===== src/rtl/if_pkg.sv =====
// Shared constants and types for the instruction-fetch stage.
// Optional feature macro used by this slice: IF_EARLY_JUMP_EN.
package if_pkg;

  localparam logic [31:0] NOP_INSTR = 32'h0000_0000;
  localparam logic [31:0] PC_STEP   = 32'd4;
  localparam logic [5:0]  OPC_J     = 6'b000010;

  // Contents of the IF/ID pipeline register.
  typedef struct packed {
    logic        valid;
    logic [31:0] pc;
    logic [31:0] pc4;
    logic [31:0] instr;
  } ifid_t;

  // A bubble carries no instruction and zeroed addresses.
  localparam ifid_t IFID_BUBBLE = '{valid: 1'b0, pc: 32'h0, pc4: 32'h0, instr: NOP_INSTR};

endpackage


===== src/rtl/if_next_pc.sv =====
// Combinational next-PC selection for the fetch stage.
// Priority: redirect, early J (only when IF_EARLY_JUMP_EN is defined), stall, pc + 4.
// Reset is applied by the PC register in the top module, not here.
module if_next_pc
  import if_pkg::*;
(
  input  logic [31:0] pc,
  input  logic        stall,
  input  logic        redirect_valid,
  input  logic [31:0] redirect_pc,
  input  logic        ifid_valid,
  input  logic [31:0] ifid_pc4,
  input  logic [31:0] ifid_instr,
  output logic [31:0] next_pc,
  output logic        early_jump
);

`ifdef IF_EARLY_JUMP_EN
  localparam bit EARLY_JUMP_ON = 1'b1;
`else
  localparam bit EARLY_JUMP_ON = 1'b0;
`endif

  logic [31:0] jump_target;
  logic        jump_hit;

  // Redirect targets are word-aligned by dropping the low bits; only the top
  // nibble of pc4 feeds the J region, the rest is intentionally ignored.
  logic unused_bits;
  assign unused_bits = ^{redirect_pc[1:0], ifid_pc4[27:0]};

  // J target and trigger: a live, unstalled J sitting in IF/ID.
  always_comb begin
    jump_target = {ifid_pc4[31:28], ifid_instr[25:0], 2'b00};
    jump_hit    = EARLY_JUMP_ON && ifid_valid && (ifid_instr[31:26] == OPC_J) && !stall;
  end

  // Priority mux; a redirect always beats an early jump and a stall.
  always_comb begin
    next_pc    = pc + PC_STEP;
    early_jump = 1'b0;
    if (redirect_valid) begin
      next_pc = {redirect_pc[31:2], 2'b00};
    end else if (jump_hit) begin
      next_pc    = jump_target;
      early_jump = 1'b1;
    end else if (stall) begin
      next_pc = pc;
    end
  end

endmodule


===== src/rtl/if_fetch_stage.sv =====
// Instruction-fetch stage: PC register, imem address drive and IF/ID register.
// Optional early J resolution is enabled by defining IF_EARLY_JUMP_EN.
module if_fetch_stage
  import if_pkg::*;
#(
  parameter logic [31:0] RESET_PC = 32'h0000_0000
) (
  input  logic        clk,
  input  logic        rst,
  input  logic        stall,
  input  logic        flush,
  input  logic        redirect_valid,
  input  logic [31:0] redirect_pc,
  output logic [31:0] imem_addr,
  input  logic [31:0] imem_instr,
  output logic        ifid_valid,
  output logic [31:0] ifid_pc,
  output logic [31:0] ifid_pc4,
  output logic [31:0] ifid_instr
);

  // Handshake: ifid_valid high means IF/ID holds a live instruction that
  // decode may consume; there is no ready back-pressure, the hazard unit
  // instead holds the stage with stall and kills the slot with flush.

  logic [31:0] pc_q, pc_d;
  ifid_t       ifid_q, ifid_d;
  logic [31:0] next_pc;
  logic        early_jump;

  if_next_pc u_next_pc (
    .pc             (pc_q),
    .stall          (stall),
    .redirect_valid (redirect_valid),
    .redirect_pc    (redirect_pc),
    .ifid_valid     (ifid_q.valid),
    .ifid_pc4       (ifid_q.pc4),
    .ifid_instr     (ifid_q.instr),
    .next_pc        (next_pc),
    .early_jump     (early_jump)
  );

  // PC follows the selected next-PC every cycle.
  always_comb begin
    pc_d = next_pc;
  end

  // IF/ID: bubble on flush/redirect/early jump, hold on stall, else capture.
  always_comb begin
    ifid_d = ifid_q;
    if (flush || redirect_valid || early_jump) begin
      ifid_d = IFID_BUBBLE;
    end else if (!stall) begin
      ifid_d.valid = 1'b1;
      ifid_d.pc    = pc_q;
      ifid_d.pc4   = pc_q + PC_STEP;
      ifid_d.instr = imem_instr;
    end
  end

  // State registers with synchronous reset.
  always_ff @(posedge clk) begin
    if (rst) begin
      pc_q   <= RESET_PC;
      ifid_q <= IFID_BUBBLE;
    end else begin
      pc_q   <= pc_d;
      ifid_q <= ifid_d;
    end
  end

  assign imem_addr  = pc_q;
  assign ifid_valid = ifid_q.valid;
  assign ifid_pc    = ifid_q.pc;
  assign ifid_pc4   = ifid_q.pc4;
  assign ifid_instr = ifid_q.instr;

endmodule


===== config.mk =====
export PLATFORM = ihp-sg13g2
export DESIGN_NAME = if_fetch_stage
export DESIGN_NICKNAME = d
export VERILOG_FILES = /design/src/rtl/if_pkg.sv /design/src/rtl/if_next_pc.sv /design/src/rtl/if_fetch_stage.sv
export SDC_FILE = /design/constraint.sdc
export NUM_CORES = 1
export LEC_CHECK = 0
export ABC_AREA = 1
export BUFFER_PORTS_ARGS = -buffer_cell sg13g2_buf_2
export CORE_ASPECT_RATIO = 0.8
export CORE_MARGIN = 35
export CORE_UTILIZATION = 53
export DETAILED_ROUTE_END_ITERATION = 8
export HOLD_SLACK_MARGIN = 0.03
export PLACE_DENSITY = 0.88
export SLEW_MARGIN = 10
export SYNTH_ARGS = -nofsm -noshare
export SYNTH_HDL_FRONTEND = slang
export SYNTH_HIERARCHICAL = 1
export SYNTH_SLANG_ARGS = --single-unit

===== constraint.sdc =====
create_clock -name clk -period 2.6 [get_ports clk]
set_input_delay 0 -clock clk [delete_from_list [all_inputs] [get_ports clk]]
set_output_delay 0 -clock clk [all_outputs]
set_load 0.02 [all_outputs]

# Word-level counts from Yosys, hierarchy flattened
# Cells that the tools add are included.
[op_classes]
n_lt_le_gt_ge = 0
n_shift = 0
div_mod_pow = 0
add_sub_neg = 1
reduce_logical = 3
n_bitwise = 0
multipliers = 0
muxes = 2
n_eq_ne = 1
[ops]
columns = ["cell", "count"]
rows = [
  ["$mux 32", 2],
  ["$add 32x3->32 const B", 1],
  ["$reduce_or 2->1", 2],
  ["$ne 2x1->1 const B", 1],
  ["$logic_or 1x1->1", 1],
]
[word_totals]
mem_count = 0
romBits = 0
out_inout_bits = 129
register_bits = 129
latch_bits = 0
mem_bits_rw = 0
word_cells = 13

# Logic depth before layout (Yosys ltp)
# Gate-level depths: netlist (run 1).
[logic_depth]
depth_word = 3
mapped_depth = 14
mapped_depth_nobuf = 14

# Cells and area by module
# The synthesis (run 1) kept the hierarchy.
[modules_own_cells]
columns = ["mod", "area_each_um2", "n_inst", "cells_each"]
rows = [
  ["if_fetch_stage", 9759.7, 1, 549],
  ["if_next_pc", 1564.0, 1, 194],
]

# Worst setup path before layout (run 1)
# OpenSTA, ideal clock, no wires.
[synth_path]
path_kind = "register to register"
start = "register pc_q[3] (netlist: imem_addr[3])"
end = "register ifid_q, in the netlist ifid_pc4[31]"
setup_slack_ns = 0.266
setup_time_ns = 0.118
stages_incl_launch_ff = 15
t_arrival_ns = 2.216
synth_period_minus_slack_ns = 2.334
cell_sequence = "dfrbpq_1 nand3_1 nor3_2 nand4_1 nor3_2 nand4_1 nor3_2 nand4_1 nor3_2 nand4_1 nor3_2 nand3_1 nand2_1 nor2b_2 nor2b_1"
[synth_between]
elab_chain_cells = 1
[synth_rtl]
columns = ["element", "line", "source"]
rows = [
  ["start: declaration", "if_fetch_stage.sv:26", "logic [31:0] pc_q, pc_d;"],
  ["start signal: assignment", "if_fetch_stage.sv:67", "pc_q <= pc_d;"],
  ["$add 32x3->32", "if_fetch_stage.sv:56", "ifid_d.pc4 = pc_q + PC_STEP;"],
  ["end signal: assignment", "if_fetch_stage.sv:68", "ifid_q <= ifid_d;"],
  ["end: declaration", "if_fetch_stage.sv:27", "ifid_t ifid_q, ifid_d;"],
]
# Every way passes these cells.
# A chain may end at the register's enable or synchronous reset.

# Final worst setup path (run 1)
# Same ends and word-level chain as after synthesis.

==> summary.md, run 1 <==
| Metric | Value |
|---|---|
| Status | `complete, but fails checks` |
| Violated checks | `fanout limit` |
| Library cells used by synthesis | `27` |
| Largest family of logic cells by synthesized area | `simple AND/OR/NAND/NOR gates` |
| Total GRT Usage | `0.0978` |
| Worst-margin pin slew | `394 ps` |
| Slew HR | `0.843` |
| Worst Hold Class | `primary input to flop` |
| Non-Filler Instances | `1,231` |
| Synthesis-to-finish area growth | `51.0%` |
| Overall power | `5.65 mW` |
| Post-synthesis xor/xnor area fraction | `0.0256` |
| Pwr Density | `330 nW/um2` |
| Reg2reg start | `imem_addr[3]$_SDFF_PP0_` |
| Slowest stage delay, CP | `210 ps` |
| Worst hold slack | `67.4 ps` |
| Hpwl dp | `25.2 mm` |
| Design area | `17,100 um2` |
| Die Ht | `201 um` |
| Initial Utilization | `0.556` |
| Sw Ratio | `0.171` |
| Yosys warns | `4` |
| Hold path start | `redirect_valid` |
| Routed Antenna Nets | `0` |
| Max Clk Rate | `399 MHz` |
| Fin. Hold Viols | `0` |
| Clock Latency Late Sink | `370 ps` |
| Min cycle time layout | `2510 ps` |
| Final worst clock skew | `19.3 ps` |
| Synth top area cells | `dfrbpq_1, nand2_1, a21oi_1` |
| Hold EP | `ifid_pc4[13]$_SDFFE_PP0N_` |
| WL final | `35.7 mm` |
| Setup crit start | `imem_addr[3]$_SDFF_PP0_` |
| Avg Inst Size Synth | `15.2 um2` |
| Main synth FF type | `dfrbpq_1` |
| Largest area contributor in the netlist | `dfrbpq_1` |
| R2R Path End | `ifid_pc4[31]$_SDFFE_PP0N_` |
| FF+latch count, synth | `127` |
| R2r worst-path depth | `15` |
| Die Width | `233 um` |
| Sw power | `969 uW` |
| Vias in the first global route | `6,640` |
| MaxCap Viol Count | `0` |
| Via Count | `6,789` |
| CTS max path bufs | `3` |
| Commonest cells after routing, fill and taps aside | `buf_2, nand2_1, tiehi` |
| Full die area | `46,900 um2` |
| Avg WL per Cell | `29.0 um` |
| Post-route DRC | `0` |
| Reg power frac | `0.482` |
| Final Cycle Share | `0.965` |
| Leakage | `354 nW` |
| Clock sinks | `127` |
| Int Pwr | `4.68 mW` |
| Required time worst endpoint | `2840 ps` |
| Element type at the critical path start | `flop` |
| Register area share after synthesis | `0.549` |
| Drt initial violations | `661` |
| Most common cell after layout, fill and taps aside | `buf_2` |
| CP max stage cell | `dfrbpq_1` |
| Nets@finish | `1,301` |
| RSZ-0062 raised after global routing | `yes` |
| Post-synth top area share | `0.549` |
| Well Taps | `0` |
| CP most frequent cell | `nor3_2` |
| First-pass detailed-route iteration total | `5` |
| Root Driver | `buf_8` |
| Final setup violation count | `0` |
| Clock share of power | `0.453` |
| Setup crit end kind | `flop` |
| Max-fanout violation count | `1` |
| Worst-path clk slew | `20 ps` |
| Row count | `33` |
| GRT overflow | `0` |
| Initial antenna violation count | `0` |
| Diode count | `0` |
| Num CTS Buffers | `49` |
| H-tree levels | `5` |
| CTS tree | `done` |
| Crit path DAT | `2750 ps` |
| Area of the core | `20,400 um2` |
| Worst-case vdd ir drop | `4900 uV` |
| Setup CP Type | `flop to flop` |
| Crit-path cells | `nand3_1, nor3_2, nand4_1, nor3_2, nand4_1, nor3_2, nand4_1, nor3_2, nand4_1, buf_2, nor3_2, nand3_1, nand2_1, nor2b_2, nor2b_1` |
| GPL Wtd Cong | `0.552` |
| Pins Over Slew Limit | `0` |
| Placed instance count | `1,085` |
| Post-synthesis compound-gate area fraction | `0.129` |
| R2r setup slk | `90 ps` |
| Worst-path fanout max | `4` |
| Logic pwr share | `0.065` |
| I/O pins | `198` |
| Largest net degree at the start of global routing | `17` |
| Port bufs | `195` |
| Mapped Cells | `743` |
| Hold Crit Depth | `5` |
| Total negative slack | `0 ps` |
| Global-route wire length before repair | `51.2 mm` |
| Mux cell area share after synthesis | `0` |
| Mapped Area | `11,300 um2` |
| Placed cell areas | `14,200 um2` |
| Vias/cell | `5.52` |
| Simple-Gate Fraction of Synth Area | `0.232` |
| Share of post-route cells with drive strength above 1 | `0.215` |
synthesized netlist by cell type (all sizes together), types with 14 or more instances:
library cell / number
nand4: 15
xnor2: 19
dfrbpq: 127
nand3: 23
nand2b: 14
nor2b: 38
buf: 45
nand2: 143
inv: 69
nor3: 18
a21oi: 101
nor2: 65
o21ai: 57
layout make-up:
type | count | area, um2
sequential | 127 | 6220
multi-input combinational | 500 | 4410
timing repair buffer | 357 | 3650
fill | 715 | 3260
clock buffer | 49 | 1500
tie | 128 | 929
inverter | 69 | 381
clock inverter | 1 | 5.44
kinds of logic (layout without fill, tap and decap cells):
logic type,after synthesis,after routing
simple gates,320,320
xor+xnor,20,20
compound gates,160,160
other cells,2,128
buf+inv,114,476
flops,127,127
metrics by stage:
| step | util | setup WS [ps] |
|---|---|---|
| 2_1_floorplan | - | 266 |
| 3_3_place_gp | 0.695 | 68.3 |
| 3_5_place_dp | 0.695 | -78.6 |
| 4_1_cts | 0.832 | -9.56 |
| 5_1_grt | 0.840 | -92.6 |
| 6_report | 0.840 | 91.9 |
sequential cells by signal, indices dropped and copies added, names as in the netlist:
| register | cells |
|---|---|
| ifid_instr | 32 |
| ifid_pc | 32 |
| imem_addr | 32 |
| ifid_pc4 | 30 |
| ifid_valid | 1 |
layer usage:
metal / share of wire / global-route usage / wire length, um
Metal4: 0.046 / 0.00491 / 1650
Metal3: 0.41 / 0.145 / 14600
Metal5: 0.0011 / 0 / 39
Metal2: 0.54 / 0.254 / 19300
power by group through the flow:
| stage | clock, mW | sequential, mW | combinational (mW) |
|---|---|---|---|
| floorplan | 0 | 2.76 | 0.143 |
| CTS | 2.54 | 2.72 | 0.351 |
| finish | 2.56 | 2.72 | 0.367 |
| detailed placement | 0 | 2.74 | 0.278 |
| global route | 2.66 | 2.72 | 0.400 |
| global placement | 0 | 2.74 | 0.273 |
critical path, delay by kind of cell, from the launching register on:
| kind | cells | cell delay, ps |
|---|---|---|
| simple gates | 14 | 2050 |
| flops | 1 | 210 |
| buf+inv | 1 | 120 |
how the worst max path moves through the flow:
stage               slack (ps)                   endpoint  cells after the start
finish                      90  ifid_pc4[31]$_SDFFE_PP0N_                     15
global route               -90  ifid_pc4[31]$_SDFFE_PP0N_                     15
CTS                        -10  ifid_pc4[30]$_SDFFE_PP0N_                     14
detailed placement         -80  ifid_pc4[30]$_SDFFE_PP0N_                     14
global placement            70  ifid_pc4[30]$_SDFFE_PP0N_                     14
floorplan                  270  ifid_pc4[31]$_SDFFE_PP0N_                     14
repair_timing:
item | CTS | global route
setup buffers | 2 | 17
setup endpoints to repair | 3 | 7
gates resized for setup | 1 | 5
hold endpoints to repair | 66 | 0
pin swaps | 2 | 14
hold buffers | 77 | 0
No activity file was read; power rests on OpenSTA's default activity.
==> inputs of run 2 (changes only) <==
BUFFER_PORTS_ARGS = -buffer_cell sg13g2_buf_4   (was -buffer_cell sg13g2_buf_2)
==> run 2 against run 1 <==
Compared with the run above:
- the flow finishes with violations (fanout limit, setup timing)
- critical path type unchanged
- clock power increased by 2%
- non-clock buffer count rose by 4
- sequential share of layout area shrank 2.2 points
- highest routed layer unchanged
- sequential power is essentially flat
- register-to-register slack lost 170 ps
- worst setup slack got worse by 170 ps
- largest cell class unchanged
- count of clock-buffer cells in the layout unchanged
- sequential cell count unchanged
==> summary.md, run 2 (synthesis results as in run 1) <==
| Metric | Value |
|---|---|
| Final Cycle Share | `1.03 (was 0.965)` |
| Status | `complete, but fails checks (unchanged)` |
| Global-route wire length before repair | `57.1 mm (was 51.2 mm)` |
| Clock Latency Late Sink | `370 ps (about the same)` |
| Via Count | `7,572 (was 6,789)` |
| Reg area | `6230 um2 (was 6220 um2)` |
| Max-fanout violation count | `1 (unchanged)` |
| First-pass detailed-route iteration total | `5 (unchanged)` |
| Post-route DRC | `0 (unchanged)` |
| Violated checks | `fanout limit, setup timing (was fanout limit)` |
| Synthesis-to-finish area growth | `60.6% (was 51.0%)` |
| Worst-path fanout max | `5 (was 4)` |
| Vias in the first global route | `6,887 (was 6,640)` |
| Fin. Hold Viols | `0 (unchanged)` |
| CTS max path bufs | `3 (unchanged)` |
| Placed cell areas | `15,200 um2 (was 14,200 um2)` |
| I/O pins | `198 (unchanged)` |
| Initial Utilization | `0.556 (unchanged)` |
| Area of the core | `20,400 um2 (unchanged)` |
| CTS tree | `done (unchanged)` |
| Share of post-route cells with drive strength above 1 | `0.215 (about the same)` |
| Row count | `33 (unchanged)` |
| Hpwl dp | `25.3 mm (was 25.2 mm)` |
| Num CTS Buffers | `49 (unchanged)` |
| Required time worst endpoint | `2830 ps (was 2840 ps)` |
| Element type at the critical path start | `flop (unchanged)` |
| Routed Antenna Nets | `0 (unchanged)` |
| Crit path DAT | `2910 ps (was 2750 ps)` |
| Slew HR | `0.836 (was 0.843)` |
| Commonest cells after routing, fill and taps aside | `buf_4, nand2_1, tiehi (was buf_2, nand2_1, tiehi)` |
| Port bufs | `195 (unchanged)` |
| Initial antenna violation count | `0 (unchanged)` |
| Worst setup margin | `-76.6 ps (was 91.9 ps)` |
| Pwr Density | `317 nW/um2 (was 330 nW/um2)` |
| Final setup violation count | `3 (was 0)` |
| Root Driver | `buf_8 (unchanged)` |
| Worst-case vdd ir drop | `4990 uV (was 4900 uV)` |
| Most common cell after layout, fill and taps aside | `buf_4 (was buf_2)` |
| Area of the multi-input gates | `4410 um2 (about the same)` |
| WL final | `42.1 mm (was 35.7 mm)` |
| Worst-path clk slew | `30 ps (was 20 ps)` |
| Full die area | `46,900 um2 (unchanged)` |
| Final worst clock skew | `10.1 ps (was 19.3 ps)` |
| Die Ht | `201 um (unchanged)` |
| Vias/cell | `6.13 (was 5.52)` |
| Max Clk Rate | `374 MHz (was 399 MHz)` |
| Well Taps | `0 (unchanged)` |
| GRT overflow | `0 (unchanged)` |
| R2r worst-path depth | `16 (was 15)` |
| Drt initial violations | `659 (was 661)` |
| Largest net degree at the start of global routing | `17 (unchanged)` |
| Total negative slack | `-203 ps (was 0 ps)` |
| Fillers | `547 (was 715)` |
| Worst-margin pin slew | `411 ps (was 394 ps)` |
| Diode count | `0 (unchanged)` |
| Min cycle time layout | `2680 ps (was 2510 ps)` |
| MaxCap Viol Count | `0 (unchanged)` |
| Hold Crit Depth | `4 (was 5)` |
| Die Width | `233 um (unchanged)` |
| Non-Filler Instances | `1,235 (was 1,231)` |
| Avg WL per Cell | `34.1 um (was 29.0 um)` |
| Pins Over Slew Limit | `0 (unchanged)` |
| Clock sinks | `127 (unchanged)` |
| Setup CP Type | `flop to flop (unchanged)` |
| Worst Hold Class | `primary input to flop (unchanged)` |
| GPL Wtd Cong | `0.549 (was 0.552)` |
| Total GRT Usage | `0.110 (was 0.0978)` |
| Worst hold slack | `60.2 ps (was 67.4 ps)` |
| Nets@finish | `1,305 (was 1,301)` |
| Design area | `18,200 um2 (was 17,100 um2)` |
| Pre-CTS setup slack | `-31.0 ps (was -78.6 ps)` |
| Setup crit end kind | `flop (unchanged)` |
| Leakage | `338 nW (was 354 nW)` |
| H-tree levels | `5 (unchanged)` |
| Placed instance count | `1,085 (unchanged)` |
==> run 2: changes by cell type in the layout (fill, tap and decap cells not counted) <==
cell and change:
dlygate4sd3_1 -1, dfrbpq_2 +1, buf_2 -195, a21oi_2 -1, nor3_2 +1, buf_4 +195
nor3_1 -1, dfrbpq_1 -1, a21oi_1 +1, buf_1 +5
==> run 2: worst paths after layout <==
kind | start | to | slack [ps]
worst min register to register | ifid_instr[2]$_SDFFE_PP0N_ | ifid_instr[2]$_SDFFE_PP0N_ | 310
worst max register to register | imem_addr[5]$_SDFF_PP0_ | ifid_pc4[30]$_SDFFE_PP0N_ | -80
worst min-delay path | redirect_valid | imem_addr[1]$_SDFF_PP0_ | 60
worst max-delay path | imem_addr[5]$_SDFF_PP0_ | ifid_pc4[30]$_SDFFE_PP0N_ | -80
==> run 2: layout make-up <==
class	count	area share
tie cells	128	0.0511
clock inverters	1	0.000299
inverters	69	0.0210
clock buffers	49	0.0827
multi-input cells	500	0.242
flip-flops and latches	127	0.342
repair buffers	361	0.260
==> run 2: stage by stage <==
| stage | power [mW] | util |
|---|---|---|
| floorplan | 2.90 | - |
| global placement | 3.05 | 0.747 |
| detailed placement | 3.06 | 0.747 |
| CTS | 5.68 | 0.884 |
| global route | 5.88 | 0.893 |
| finish | 5.77 | 0.893 |
==> run 2: worst max-delay path: stages (launching register included) <==
cell,delay (ps)
dfrbpq_1,230
inv_1,160
nor3_2,160
nand4_1,230
nor3_2,170
nand4_1,160
buf_2,120
nor3_2,140
nand4_1,120
buf_2,110
nor3_2,120
nand4_1,260
nor3_2,150
nand4_1,170
nand2_1,70
nand2_1,70
a21oi_1,100
==> run 2: what timing repair did <==
action	CTS	global route
pin swaps	3	14
setup buffers	3	21
endpoints found under the setup margin	4	7
gates resized for setup	1	6
endpoints found under the hold margin	73	0
hold buffers	76	0
==> run 2: layer usage <==
| metal | wire length [um] | vias to the layer above | track usage |
|---|---|---|---|
| Metal1 | - | 3379 | - |
| Metal2 | 21400 | 3594 | 0.292 |
| Metal3 | 16400 | 589 | 0.155 |
| Metal4 | 4200 | 10 | 0.00973 |
| Metal5 | 34 | - | 0 |
==> run 2: power by group <==
part	switching, mW	internal, mW
clock network	0.799	1.82
registers	0.0331	2.69
logic	0.220	0.199
total	1.05	4.72
